$ cat src/rtl/alu_arbiter.sv
// Two-requester round-robin front end for a shared single-cycle ALU.
// One operation in flight at a time: IDLE accepts, EXEC drives the ALU, RESP holds the answer.
module alu_arbiter #(
    parameter int N = 32
) (
    input  logic         clk,
    input  logic         rst_n,

    input  logic         req0_valid,
    output logic         req0_ready,
    input  logic [3:0]   req0_ctrl,
    input  logic [N-1:0] req0_a,
    input  logic [N-1:0] req0_b,

    input  logic         req1_valid,
    output logic         req1_ready,
    input  logic [3:0]   req1_ctrl,
    input  logic [N-1:0] req1_a,
    input  logic [N-1:0] req1_b,

    output logic [3:0]   alu_ctrl,
    output logic [N-1:0] alu_i0,
    output logic [N-1:0] alu_i1,
    input  logic [N:0]   alu_result,
    input  logic         alu_carry,
    input  logic         alu_overflow,
    input  logic         alu_zero,
    input  logic         alu_negative,

    output logic         rsp_valid,
    input  logic         rsp_ready,
    output logic         rsp_id,
    output logic [N:0]   rsp_result,
    output logic [3:0]   rsp_flags,
    output logic         rsp_err
);

    typedef enum logic [1:0] {
        IDLE = 2'd0,
        EXEC = 2'd1,
        RESP = 2'd2
    } state_t;

    state_t         state_q, state_d;
    logic           last_grant_q, last_grant_d;
    logic [3:0]     alu_ctrl_q, alu_ctrl_d;
    logic [N-1:0]   alu_i0_q, alu_i0_d;
    logic [N-1:0]   alu_i1_q, alu_i1_d;
    logic           rsp_id_q, rsp_id_d;
    logic [N:0]     rsp_result_q, rsp_result_d;
    logic [3:0]     rsp_flags_q, rsp_flags_d;
    logic           rsp_err_q, rsp_err_d;

    logic           grant_vld;
    logic           grant_id;
    logic [3:0]     sel_ctrl;
    logic [N-1:0]   sel_a;
    logic [N-1:0]   sel_b;
    logic           sel_legal;
    logic           accept;

    // Contention goes to whichever requester did not win last time.
    always_comb begin
        grant_vld = req0_valid | req1_valid;
        grant_id  = (req0_valid && req1_valid) ? ~last_grant_q : req1_valid;
        sel_ctrl  = grant_id ? req1_ctrl : req0_ctrl;
        sel_a     = grant_id ? req1_a    : req0_a;
        sel_b     = grant_id ? req1_b    : req0_b;
        sel_legal = (sel_ctrl <= 4'd12);
        accept    = (state_q == IDLE) && grant_vld;
    end

    always_ff @(posedge clk or negedge rst_n) begin
        if (!rst_n) begin
            state_q <= IDLE;
        end else begin
            state_q <= state_d;
        end
    end

    always_comb begin
        state_d = state_q;
        case (state_q)
            IDLE: begin
                if (accept) begin
                    state_d = sel_legal ? EXEC : RESP;
                end
            end
            EXEC:    state_d = RESP;
            RESP: begin
                if (rsp_ready) begin
                    state_d = IDLE;
                end
            end
            default: state_d = IDLE;
        endcase
    end

    always_comb begin
        req0_ready = (state_q == IDLE) && grant_vld && !grant_id;
        req1_ready = (state_q == IDLE) && grant_vld &&  grant_id;
        rsp_valid  = (state_q == RESP);
    end

    // Illegal opcodes never reach the shared ALU inputs, so those stay untouched.
    always_comb begin
        last_grant_d = last_grant_q;
        alu_ctrl_d   = alu_ctrl_q;
        alu_i0_d     = alu_i0_q;
        alu_i1_d     = alu_i1_q;
        rsp_id_d     = rsp_id_q;
        rsp_result_d = rsp_result_q;
        rsp_flags_d  = rsp_flags_q;
        rsp_err_d    = rsp_err_q;
        if (accept) begin
            last_grant_d = grant_id;
            rsp_id_d     = grant_id;
            if (sel_legal) begin
                alu_ctrl_d = sel_ctrl;
                alu_i0_d   = sel_a;
                alu_i1_d   = sel_b;
            end else begin
                rsp_result_d = '0;
                rsp_flags_d  = 4'b0000;
                rsp_err_d    = 1'b1;
            end
        end else if (state_q == EXEC) begin
            rsp_result_d = alu_result;
            rsp_flags_d  = {alu_overflow, alu_carry, alu_zero, alu_negative};
            rsp_err_d    = 1'b0;
        end
    end

    always_ff @(posedge clk or negedge rst_n) begin
        if (!rst_n) begin
            last_grant_q <= 1'b1;
            alu_ctrl_q   <= 4'd0;
            alu_i0_q     <= '0;
            alu_i1_q     <= '0;
            rsp_id_q     <= 1'b0;
            rsp_result_q <= '0;
            rsp_flags_q  <= 4'b0000;
            rsp_err_q    <= 1'b0;
        end else begin
            last_grant_q <= last_grant_d;
            alu_ctrl_q   <= alu_ctrl_d;
            alu_i0_q     <= alu_i0_d;
            alu_i1_q     <= alu_i1_d;
            rsp_id_q     <= rsp_id_d;
            rsp_result_q <= rsp_result_d;
            rsp_flags_q  <= rsp_flags_d;
            rsp_err_q    <= rsp_err_d;
        end
    end

    assign alu_ctrl   = alu_ctrl_q;
    assign alu_i0     = alu_i0_q;
    assign alu_i1     = alu_i1_q;
    assign rsp_id     = rsp_id_q;
    assign rsp_result = rsp_result_q;
    assign rsp_flags  = rsp_flags_q;
    assign rsp_err    = rsp_err_q;

endmodule

$ cat config.mk
export PLATFORM = ihp-sg13g2
export DESIGN_NAME = alu_arbiter
export DESIGN_NICKNAME = d
export VERILOG_FILES = /design/src/rtl/alu_arbiter.sv
export SDC_FILE = /design/constraint.sdc
export NUM_CORES = 1
export LEC_CHECK = 0
export ABC_CLOCK_PERIOD_IN_PS = 1200
export BUFFER_PORTS_ARGS = -buffer_cell sg13g2_buf_2
export CELL_PAD_IN_SITES_DETAIL_PLACEMENT = 0
export CELL_PAD_IN_SITES_GLOBAL_PLACEMENT = 1
export CORE_MARGIN = 25
export CORE_UTILIZATION = 38
export CTS_CLUSTER_SIZE = 7
export DETAILED_ROUTE_END_ITERATION = 12
export GPL_TIMING_DRIVEN = 0
export PLACE_DENSITY_LB_ADDON = 0.1
export SLEW_MARGIN = 0
export SYNTH_ARGS = -nofsm -noshare
export SYNTH_HDL_FRONTEND = slang
export SYNTH_SLANG_ARGS = --single-unit
$ cat constraint.sdc
create_clock -name clk -period 1.2 [get_ports clk]
set_input_delay 0.12 -clock clk [delete_from_list [all_inputs] [get_ports clk]]
set_output_delay 0.12 -clock clk [all_outputs]
set_load 0.1 [all_outputs]
# Word-level counts from Yosys, hierarchy flattened
# Index checks and enable logic that the tools add are counted.
[totals]
out_inout_bits = 110
word_cells = 44
inputBits = 178
reg_bits = 110
[op_classes]
n_mux = 17
n_eq_ne = 5
n_reduce_logical = 10
magnitude_cmp = 1
bitwise = 2
[op_table]
columns = ["op", "count"]
rows = [
  ["2-to-1 mux 33 bit", 3],
  ["2-to-1 mux 32 bit", 2],
  ["2-to-1 mux 4 bit", 4],
  ["2-to-1 mux 2 bit", 3],
  ["one-hot mux 2 bit (3 select lines)", 1],
  ["AND reduction 2 bit", 3],
  ["<= comparator 4 bit, second input constant", 1],
  ["logical AND 1 bit", 4],
  ["2-to-1 mux 1 bit", 4],
  ["inequality test 2 x 1 -> 1 bit, second input constant", 2],
  ["== test 2 x 1 -> 1 bit, second input constant", 1],
  ["== test 2 bit, second input constant", 1],
  ["logical NOT 2 bit", 1],
  ["inequality test 2 bit, second input constant", 1],
  ["nonzero test 2 bit", 1],
  ["logical NOT 1 bit", 1],
  ["inverter 1 bit", 1],
  ["bitwise OR 1 bit", 1],
]

# Depth between registers and ports, before layout
# Gate-level depths: netlist (run 1).
[depth]
depth_word = 7
ltp_mapped = 9
depth_no_buf = 5

# Worst setup path before layout (run 1)
# No wires, ideal clock.
[synth_timing]
kind = "register to register"
from = "register last_grant_q"
to = "register last_grant_q"
stages_incl_launch_ff = 7
setup_ns = 0.126
arrival_ns = 1.412
t_required_ns = 1.074
setup_slack_ns = -0.338
path_cell_list = "dfrbpq_1 nand2b_2 and2_1 buf_4 buf_2 nor2_1 a21o_1"
[synth_via]
elab_chain_len = 2
[synth_rtl]
columns = ["item", "line", "source"]
rows = [
  ["start: declaration", "45", "logic last_grant_q, last_grant_d;"],
  ["start signal: assignment", "145", "last_grant_q <= last_grant_d;"],
  ["inverter 1 bit", "65", "grant_id = (req0_valid && req1_valid) ? ~last_grant_q : req1_valid;"],
  ["2-to-1 mux 1 bit", "65", ""],
]
# Every way passes these cells.
# A chain may end at the register's enable or synchronous reset.

# Worst setup path in the final report (run 1)
[layout_timing]
from = "register last_grant_q"
to = "register rsp_result_q[21], in the netlist rsp_result[21]"
[layout_via]
elab_chain_len = 6
[layout_rtl]
columns = ["item", "line", "source"]
rows = [
  ["inverter 1 bit", "65", ""],
  ["2-to-1 mux 1 bit", "65", ""],
  ["2-to-1 mux 4 bit", "66", "sel_ctrl = grant_id ? req1_ctrl : req0_ctrl;"],
  ["<= comparator 4 bit", "69", "sel_legal = (sel_ctrl <= 4'd12);"],
  ["inequality test 2 bit (no source line)", "-", ""],
  ["AND reduction 2 bit (no source line)", "-", ""],
  ["end signal: assignment", "150", "rsp_result_q <= rsp_result_d;"],
  ["end: declaration", "50", "logic [N:0] rsp_result_q, rsp_result_d;"],
]
# Every way passes these cells.

==> results of run 1 <==
-- metal layers --
| metal | global-route usage (%) | share of wire [%] |
|---|---|---|
| Metal2 | 20.0 | 54 |
| Metal3 | 13.3 | 45 |
| Metal4 | 0.158 | 1.5 |
| Metal5 | 0 | 0 |
-- per-stage QoR --
step	std cells	area [um2]	hold WS (ps)	setup WS, ps	util (%)
global route	820	14500	-3.94	-58.9	59.1
finish	820	14500	18.1	10.6	59.1
CTS	809	14200	0.526	-97.6	57.7
global placement	708	12200	280	-524	49.6
floorplan	422	9590	217	-1.83	-
detailed placement	752	12500	284	-755	50.9
-- what timing repair did --
action | 4_1_cts | 5_1_grt
setup buffers | 17 | 9
pin swaps | 5 | 6
hold buffers | 21 | 5
endpoints found under the hold margin | 21 | 5
endpoints found under the setup margin | 83 | 90
resized for setup | 57 | 33
-- worst paths after layout --
path,end,slack (ps),depth (start not counted)
hold reg to reg,rsp_err$_DFFE_PN0P_,290,2
min in group asynchronous,last_grant_q$_DFFE_PN1P_,190,2
setup / recovery,rsp_result[21]$_DFFE_PN0P_,10,10
hold / removal,rsp_result[4]$_DFFE_PN0P_,20,3
setup reg to reg,rsp_result[21]$_DFFE_PN0P_,10,10
max in group asynchronous,alu_i1[13]$_DFFE_PN0P_,210,5
-- worst max-delay path, delay by kind of cell (launching register included) --
kind	cells	cell delay (ps)
flops	1	180
compound gates	1	100
simple gates	3	290
buf+inv	6	490
-- layout by cell type (no fill, tap or decap), types with 2 or more instances in the layout --
cell type / count
buf_1: 47
mux2_1: 125
a21o_1: 3
inv_1: 46
buf_4: 4
nor2_1: 3
buf_2: 301
or3_1: 2
mux2_2: 7
buf_8: 16
dfrbpq_2: 2
dlygate4sd3_1: 26
dfrbpq_1: 108
a22oi_1: 39
nor2_2: 2
buf_16: 31
and2_1: 3
o21ai_1: 40
nand3b_1: 2
-- power by group through the flow --
| stage | clock network, mW | logic, mW | registers [mW] |
|---|---|---|---|
| 5_1_grt | 3.22 | 13.0 | 8.39 |
| 6_report | 3.04 | 12.6 | 8.24 |
| 3_3_place_gp | 0 | 11.4 | 8.22 |
| 3_5_place_dp | 0 | 11.6 | 8.25 |
| 2_1_floorplan | 0 | 2.99 | 14.2 |
| 4_1_cts | 3.09 | 12.2 | 8.24 |
-- state kept, by name, summed over array words and instances, names as in the netlist --
| name | cells |
|---|---|
| alu_i1 | 32 |
| rsp_flags | 4 |
| alu_ctrl | 4 |
| rsp_result | 33 |
| alu_i0 | 32 |
| last_grant_q | 1 |
| state_q | 2 |
| rsp_err | 1 |
| rsp_id | 1 |
-- final cells by class --
cell class / count / area, um2 / share of cell area, %
clock inverter: 2 / 10.9 / 0.0751
sequential: 110 / 5390 / 37.2
clock buffer: 17 / 749 / 5.17
buffer: 28 / 581 / 4.00
inverter: 45 / 258 / 1.78
multi-input combinational: 238 / 3500 / 24.1
timing repair buffer: 380 / 4010 / 27.6
-- cells by family after synthesis --
logic type	synth area share (%)
muxes	25.1
buffers and inverters	7.55
AOI/OAI and AO/OA	8.84
DFF	56.2
and+or+nand+nor	2.27
==> run_results.csv, run 1 <==
group,metric,value,unit
status,outcome,"complete, but fails checks",
status,violations,"fanout limit",
worst_setup_path,cp_slowest_cell,"dfrbpq_1",
global_routing,grtUsageTotal,8.18,%
clocking,tritoncts,"done",
global_routing,antenna_found_initial,0,
pwr,p_comb_share,52.7,%
layout,drive_gt1_share,45.0,%
global_routing,grt_pass1_vias,4960,
sta,tightest_slew,264,ps
pwr,p_sw,10.3,mW
logic_synthesis,ys_types,27,
hold_path,hp-class,"input pin to flop",
detailed_routing,drc,0,
pwr,power.internal,13.5,mW
detailed_routing,firstDrtPassIters,4,
detailed_routing,metal3_length,12.3,mm
logic_synthesis,synthCells,422,
logic_synthesis,yosysTopAreaCell,"dfrbpq_1",
die,nWellTaps,0,
worst_setup_path,startpoint_type,"flop",
logic_synthesis,synth.most_common_cell,"mux2_1",
worst_setup_path,worstPathArrival,1360,ps
pwr,p_clk_share,12.8,%
clocking,ctsHtreeMaxLevel,4,
logic_synthesis,synthTopCellsByCount,"mux2_1, dfrbpq_1, inv_1",
hold_path,hp-start,"alu_result[4]",
clocking,clkSlewWorstSetupHoldPaths,30,ps
pwr,finalPower,23.8,mW
logic_synthesis,syn_avg_cell_area,22.7,um2
detailed_routing,postRouteAntennaNets,0,
sta,max_slew_margin,89.5,%
pwr,seqPwrFrac,34.6,%
global_routing,overflow,0,
die,rows,41,
die,die_w,209,um
clocking,insertion_delay,300,ps
logic_synthesis,yosys_warnings,1,
detailed_routing,num_vias,4532,
placement,io_buffers,286,
logic_synthesis,ys.flop_type,"dfrbpq_1",
die,die_y,209,um
sta,grt_setup_unrepaired,"yes",
logic_synthesis,netlist_area,0.00959,mm2
pwr,powerDensity,1640,mW/mm2
die,die_area,0.0436,mm2
sta,fin_crit_sh,99.1,%
die,initial_core_util,39.1,%
worst_setup_path,timing.critical_path.mode_cell,"buf_8",
worst_setup_path,cp_slowest_stage_delay,180,ps
detailed_routing,metal4_length,407,um
pwr,switching_share,43.2,%
clocking,clk_path_buf_depth,2,
sta,layout_min_cycle_time,1190,ps
sta,finalSetupViolCount,0,
global_routing,grt_max_degree,17,
layout,diodes,0,
sta,max_clock_freq,0.841,GHz
die,coreArea,0.0245,mm2
global_routing,grt_first_pass_wirelength,39.3,mm
clocking,cts_inserted_buffers,17,
worst_setup_path,setup.worst_path.start,"last_grant_q$_DFFE_PN1P_",
sta,finClkSkew,7.35,ps
clocking,cts.root.buffer_cell,"buf_8",
layout,nets,998,
sta,slew_viol_final,0,
sta,fanout_violations,1,
logic_synthesis,ys_seq_area_share,56.2,%
detailed_routing,drt-initial-drc-count,206,
logic_synthesis,synth.top_cell.area_share,56.2,%
sta,tns,0,ps
sta,hold_viol,0,
detailed_routing,drt-wirelength-per-cell,33.6,um
layout,nFillCells,1251,
layout,syn_to_final_growth,51.2,%
clocking,clock-sinks,110,
worst_setup_path,worstPathMaxFanout,8,
detailed_routing,wl,27.5,mm
worst_setup_path,critical_path_class,"flop to flop",
worst_setup_path,cp.required,1370,ps
pwr,ir_drop,24.5,mV
run,cap_violations,0,
logic_synthesis,synth_seq_cells,110,
detailed_routing,post_drt_via_cell_ratio,5.53,
placement,dp_hpwl,22.9,mm
die,pin_count,288,
placement,place_congestion,0.588,
logic_synthesis,synthTopCellsByArea,"dfrbpq_1, mux2_1, a22oi_1, o21ai_1, inv_1",
detailed_routing,metal2_length,14.8,mm
worst_setup_path,endpoint_kind,"flop",
pwr,cellLeakagePower,767,nW
worst_setup_path,r2r-start,"last_grant_q$_DFFE_PN1P_",
logic_synthesis,synth_nets,600,
worst_setup_path,crit_chain,"buf_1 -> buf_2 -> and2_1 -> nor4_2 -> or3_1 -> buf_2 -> buf_8 -> buf_8 -> buf_8 -> o21ai_1",
(Power assumes the default switching activity.)
==> inputs of run 2 (changes only) <==
CTS_BUF_LIST = sg13g2_buf_16   (was unset)
==> run 2 against run 1 <==
  * The run still ends with fanout limit unresolved
  * Non-clock buffer count fell by 29
  * Register-to-register slack about the same
  * Via count is 2.6% lower
  * Clock power grew 1%
  * Maximum frequency is 0.86% higher
  * Sequential cell count stayed put
  * Total power down 0.24%
  * Design area decreased by 3.0%
  * Critical path type unchanged
  * Largest power group unchanged
==> run_results.csv, run 2 (synthesis results as in run 1) <==
group,metric,value,unit
layout,diodes,0,
pwr,cellLeakagePower,782,nW
sta,max_slew_margin,90.0,%
clocking,cts_inserted_buffers,17,
detailed_routing,firstDrtPassIters,4,
sta,holdWs,85.0,ps
placement,place_congestion,0.588,
global_routing,grt_max_degree,17,
placement,dp_hpwl,22.9,mm
detailed_routing,post_drt_via_cell_ratio,5.58,
sta,max_clock_freq,0.848,GHz
worst_setup_path,worstPathMaxFanout,8,
run,cap_violations,0,
sta,tightest_slew,252,ps
worst_setup_path,startpoint_type,"flop",
status,violations,"fanout limit",
detailed_routing,num_vias,4416,
placement,placed_area,0.0125,mm2
sta,grt_setup_unrepaired,"yes",
worst_setup_path,critical_path_class,"flop to flop",
layout,drive_gt1_share,46.3,%
clocking,insertion_delay,220,ps
die,die_w,209,um
sta,finalSetupViolCount,0,
sta,layout_min_cycle_time,1180,ps
die,coreArea,0.0245,mm2
placement,dp_cells,752,
die,pin_count,288,
detailed_routing,drt-initial-drc-count,200,
status,outcome,"complete, but fails checks",
layout,final_common_cell,"buf_2",
clocking,clkSlewWorstSetupHoldPaths,30,ps
sta,slew_viol_final,0,
die,die_area,0.0436,mm2
die,die_y,209,um
layout,largest_reg_flops,33,
sta,hold_viol,0,
sta,finClkSkew,6.97,ps
detailed_routing,postRouteAntennaNets,0,
detailed_routing,wl,27.2,mm
global_routing,grt_pass1_vias,4838,
pwr,powerDensity,1690,mW/mm2
sta,fin_crit_sh,98.3,%
die,nWellTaps,0,
layout,mostFrequentLayoutCells,"buf_2, mux2_1, dfrbpq_1, buf_1, inv_1",
clocking,tritoncts,"done",
clocking,clk_path_buf_depth,2,
global_routing,overflow,0,
layout,nets,969,
global_routing,grtUsageTotal,8.09,%
hold_path,hp-class,"input pin to flop",
layout,final_cell_area,0.0141,mm2
worst_setup_path,worstPathArrival,1280,ps
clocking,hold_buffers,0,
die,initial_core_util,39.1,%
worst_setup_path,endpoint_kind,"flop",
detailed_routing,drc,0,
die,rows,41,
global_routing,antenna_found_initial,0,
worst_setup_path,cp.required,1300,ps
detailed_routing,drt-wirelength-per-cell,34.4,um
sta,fanout_violations,1,
pwr,ir_drop,24.4,mV
clocking,cts.root.buffer_cell,"buf_16",
clocking,clock-sinks,110,
placement,io_buffers,286,
layout,finalNonFillerCells,791,
layout,nFillCells,1291,
global_routing,grt_first_pass_wirelength,38.7,mm
clocking,ctsHtreeMaxLevel,4,
layout,syn_to_final_growth,46.7,%
==> run 2: cell count changes in the layout (fill, tap and decap cells not counted) <==
cell	delta
buf_16	+1
buf_2	-4
buf_4	+2
buf_8	-2
dlygate4sd3_1	-26
==> run 2: repair_timing <==
item / in CTS / in global routing
cloned: 0 / 0
pin swaps: 4 / 8
setup buffers: 12 / 9
resized for setup: 52 / 32
setup endpoints to repair: 83 / 89
==> run 2: final timing paths <==
| kind | startpoint | end | slack (ps) | depth (start not counted) |
|---|---|---|---|---|
| max | last_grant_q$_DFFE_PN1P_ | alu_i0[23]$_DFFE_PN0P_ | 20 | 9 |
| min | rsp_ready | state_q[1]$_DFFE_PN0P_ | 80 | 3 |
| max reg2reg | last_grant_q$_DFFE_PN1P_ | alu_i0[23]$_DFFE_PN0P_ | 20 | 9 |
| min reg2reg | rsp_err$_DFFE_PN0P_ | rsp_err$_DFFE_PN0P_ | 290 | 2 |
| max in group asynchronous | rst_n | alu_i1[13]$_DFFE_PN0P_ | 130 | 5 |
| min in group asynchronous | rst_n | last_grant_q$_DFFE_PN1P_ | 260 | 2 |
==> run 2: per-layer routing <==
metal   up-vias  routed length [um]  GRT usage, %
Metal1     2326                   -             -
Metal2     2049               14800          19.8
Metal3       39               12200          13.2
Metal4        2                 168             0
Metal5        -                  13             0
==> run 2: worst max-delay path, stage by stage (launching register included) <==
cell and delay, ps:
dfrbpq_1 170, nand2b_2 120, a221oi_1 170, or3_1 140, buf_8 80, inv_8 30, buf_16 80, buf_16 70
buf_16 70, mux2_1 130
==> run 2: cell type report <==
type                            count  area [um2]  share of cell area (%)
Clock inverter                      2        10.9                  0.0774
Timing Repair Buffer              350        3550                    25.2
Buffer                             29         586                    4.17
Inverter                           45         258                    1.83
Sequential cell                   110        5390                    38.3
Clock buffer                       17         771                    5.48
Multi-Input combinational cell    238        3500                    24.9
==> run 2: stage by stage <==
step / setup TNS, ps / setup slack (ps) / utilization, % / power (mW)
after floorplan: -1.83 / -1.83 / - / 17.2
after global placement: -55570 / -524 / 49.6 / 19.6
after detailed placement: -33830 / -755 / 50.9 / 19.9
after CTS: -2610 / -95.8 / 56.1 / 23.5
after global routing: -1120 / -58.4 / 57.3 / 24.6
final: 0 / 20.8 / 57.3 / 23.8
==> run 2: power by group <==
| group | total [mW] | switching [mW] | internal [mW] |
|---|---|---|---|
| clock | 3.08 | 1.04 | 2.05 |
| sequential | 8.24 | 0.678 | 7.56 |
| combinational | 12.4 | 8.55 | 3.89 |
| total | 23.8 | 10.3 | 13.5 |
==> inputs of run 3 (changes only) <==
RECOVER_POWER = 50   (was unset)
==> run 3 against run 2 <==
  * Count of clock-buffer cells in the layout did not move
  * Clock power barely moved
  * Largest power group unchanged
  * Maximum frequency rose by 0.13%
  * First-iteration DRC count rose by 6.0%
  * Final cell count did not move
  * Highest routed layer is now Metal4
  * Wire length fell by 0.33%
  * The run still ends with fanout limit unresolved
  * Sequential cell count did not move
  * Design area fell by 0.79%
==> run_results.csv, run 3 (synthesis results as in run 1) <==
group,metric,value,unit
global_routing,grt_max_degree,17,
worst_setup_path,crit_chain,"nand2b_2 -> and2_1 -> buf_8 -> buf_16 -> buf_16 -> and2_2 -> buf_16",
layout,largest_reg_flops,33,
layout,finalNonFillerCells,791,
clocking,cts.root.buffer_cell,"buf_16",
detailed_routing,postRouteAntennaNets,0,
global_routing,gr-usage-metal4,0,%
worst_setup_path,critical_path_class,"flop to primary output",
die,die_w,209,um
die,die_y,209,um
sta,finalSetupViolCount,0,
layout,mostFrequentLayoutCells,"buf_2, mux2_1, buf_1, dfrbpq_1, inv_1",
global_routing,grt_util_metal2,19.8,%
die,initial_core_util,39.1,%
die,pin_count,288,
die,die_area,0.0436,mm2
sta,fin_crit_sh,98.1,%
status,outcome,"complete, but fails checks",
detailed_routing,firstDrtPassIters,4,
sta,finClkSkew,6.49,ps
detailed_routing,wl,27.1,mm
detailed_routing,metal2_length,14.7,mm
worst_setup_path,cp_slowest_cell,"dfrbpq_1",
pwr,ir_drop,23.6,mV
worst_setup_path,timing.critical_path.mode_cell,"buf_16",
pwr,powerDensity,1690,mW/mm2
global_routing,grtUsageTotal,8.09,%
global_routing,grt_util_metal3,13.2,%
detailed_routing,num_vias,4412,
placement,dp_hpwl,22.9,mm
detailed_routing,drt-initial-drc-count,212,
clocking,tritoncts,"done",
die,nWellTaps,0,
worst_setup_path,cp.required,1080,ps
layout,drive_gt1_share,38.6,%
detailed_routing,drc,0,
global_routing,grt_first_pass_wirelength,38.7,mm
global_routing,antenna_found_initial,0,
worst_setup_path,cp_slowest_stage_delay,180,ps
global_routing,overflow,0,
status,violations,"fanout limit",
die,coreArea,0.0245,mm2
clocking,insertion_delay,220,ps
clocking,ctsHtreeMaxLevel,4,
layout,nets,969,
global_routing,grt-busiest-layer,"Metal2",
sta,layout_min_cycle_time,1180,ps
sta,fanout_violations,1,
pwr,cellLeakagePower,783,nW
sta,slew_viol_final,0,
worst_setup_path,endpoint_kind,"primary output",
layout,final_common_cell,"buf_2",
clocking,clock-sinks,110,
die,rows,41,
sta,hold_viol,0,
placement,io_buffers,286,
sta,tightest_slew,462,ps
detailed_routing,post_drt_via_cell_ratio,5.58,
worst_setup_path,worstPathMaxFanout,8,
placement,place_congestion,0.588,
sta,max_slew_margin,81.6,%
worst_setup_path,startpoint_type,"flop",
clocking,cts_inserted_buffers,17,
layout,diodes,0,
hold_path,hp-class,"input pin to flop",
layout,final_cell_area,0.0140,mm2
worst_setup_path,worstPathArrival,1060,ps
global_routing,grt_pass1_vias,4838,
clocking,clkSlewWorstSetupHoldPaths,30,ps
detailed_routing,drt-wirelength-per-cell,34.3,um
detailed_routing,metal3_length,12.2,mm
placement,placed_area,0.0125,mm2
clocking,clk_path_buf_depth,2,
run,cap_violations,0,
detailed_routing,metal4_length,195,um
sta,grt_setup_unrepaired,"yes",
placement,dp_cells,752,
layout,syn_to_final_growth,45.5,%
sta,max_clock_freq,0.849,GHz
-- run 3: changes by cell type in the layout (fill, tap and decap cells not counted) --
cell / before / now
buf_2: 297 / 236
buf_1: 47 / 108
-- run 3: report_power, final --
group          internal [mW]  switching, mW
Sequential              7.56          0.663
Clock                   2.05           1.04
Combinational           3.67           8.54
Total                   13.3           10.2
-- run 3: what timing repair did --
item,in CTS,in global routing
hold buffers,0,0
gates cloned,0,0
pin swaps,4,8
gates resized for setup,52,32
setup buffers,12,9
setup endpoints to repair,83,89
-- run 3: worst paths after layout --
check / end / start / depth (start not counted) / slack, ps
min in group asynchronous: last_grant_q$_DFFE_PN1P_ / rst_n / 2 / 290
worst min register to register: rsp_err$_DFFE_PN0P_ / rsp_err$_DFFE_PN0P_ / 2 / 290
worst max-delay path: req1_ready / last_grant_q$_DFFE_PN1P_ / 7 / 20
worst max register to register: alu_i0[23]$_DFFE_PN0P_ / last_grant_q$_DFFE_PN1P_ / 9 / 20
worst min-delay path: state_q[1]$_DFFE_PN0P_ / rsp_ready / 3 / 90
max in group asynchronous: alu_i1[13]$_DFFE_PN0P_ / rst_n / 5 / 110
-- run 3: worst max-delay path: cells and delay by family (launching register included) --
kind | cells | cell delay (ps)
flops | 1 | 180
buf+inv | 4 | 330
simple gates | 3 | 330
-- run 3: per-stage QoR --
stage	setup slack [ps]	TNS (ps)	util [%]	hold slack (ps)	total power, mW
after detailed placement	-755	-33830	50.9	284	19.9
final	22.3	0	56.8	85.0	23.5
after global placement	-524	-55570	49.6	280	19.6
after global routing	-58.4	-1160	56.8	57.2	24.3
after CTS	-95.8	-2610	56.1	62.2	23.5
after floorplan	-1.83	-1.83	-	217	17.2
-- run 3: layout make-up --
| cell class | instances | area (um2) |
|---|---|---|
| plain buffers | 29 | 586 |
| clock inverters | 2 | 10.9 |
| flip-flops and latches | 110 | 5390 |
| repair buffers | 350 | 3440 |
| fillers | 1317 | 10600 |
| inverters | 45 | 258 |
| multi-input cells | 238 | 3500 |
| clock buffers | 17 | 771 |
-- run 3: layer usage --
layer	vias up	share of wire, %
Metal5	-	0
Metal4	0	0.72
Metal3	33	45
Metal2	2048	54
Metal1	2331	-
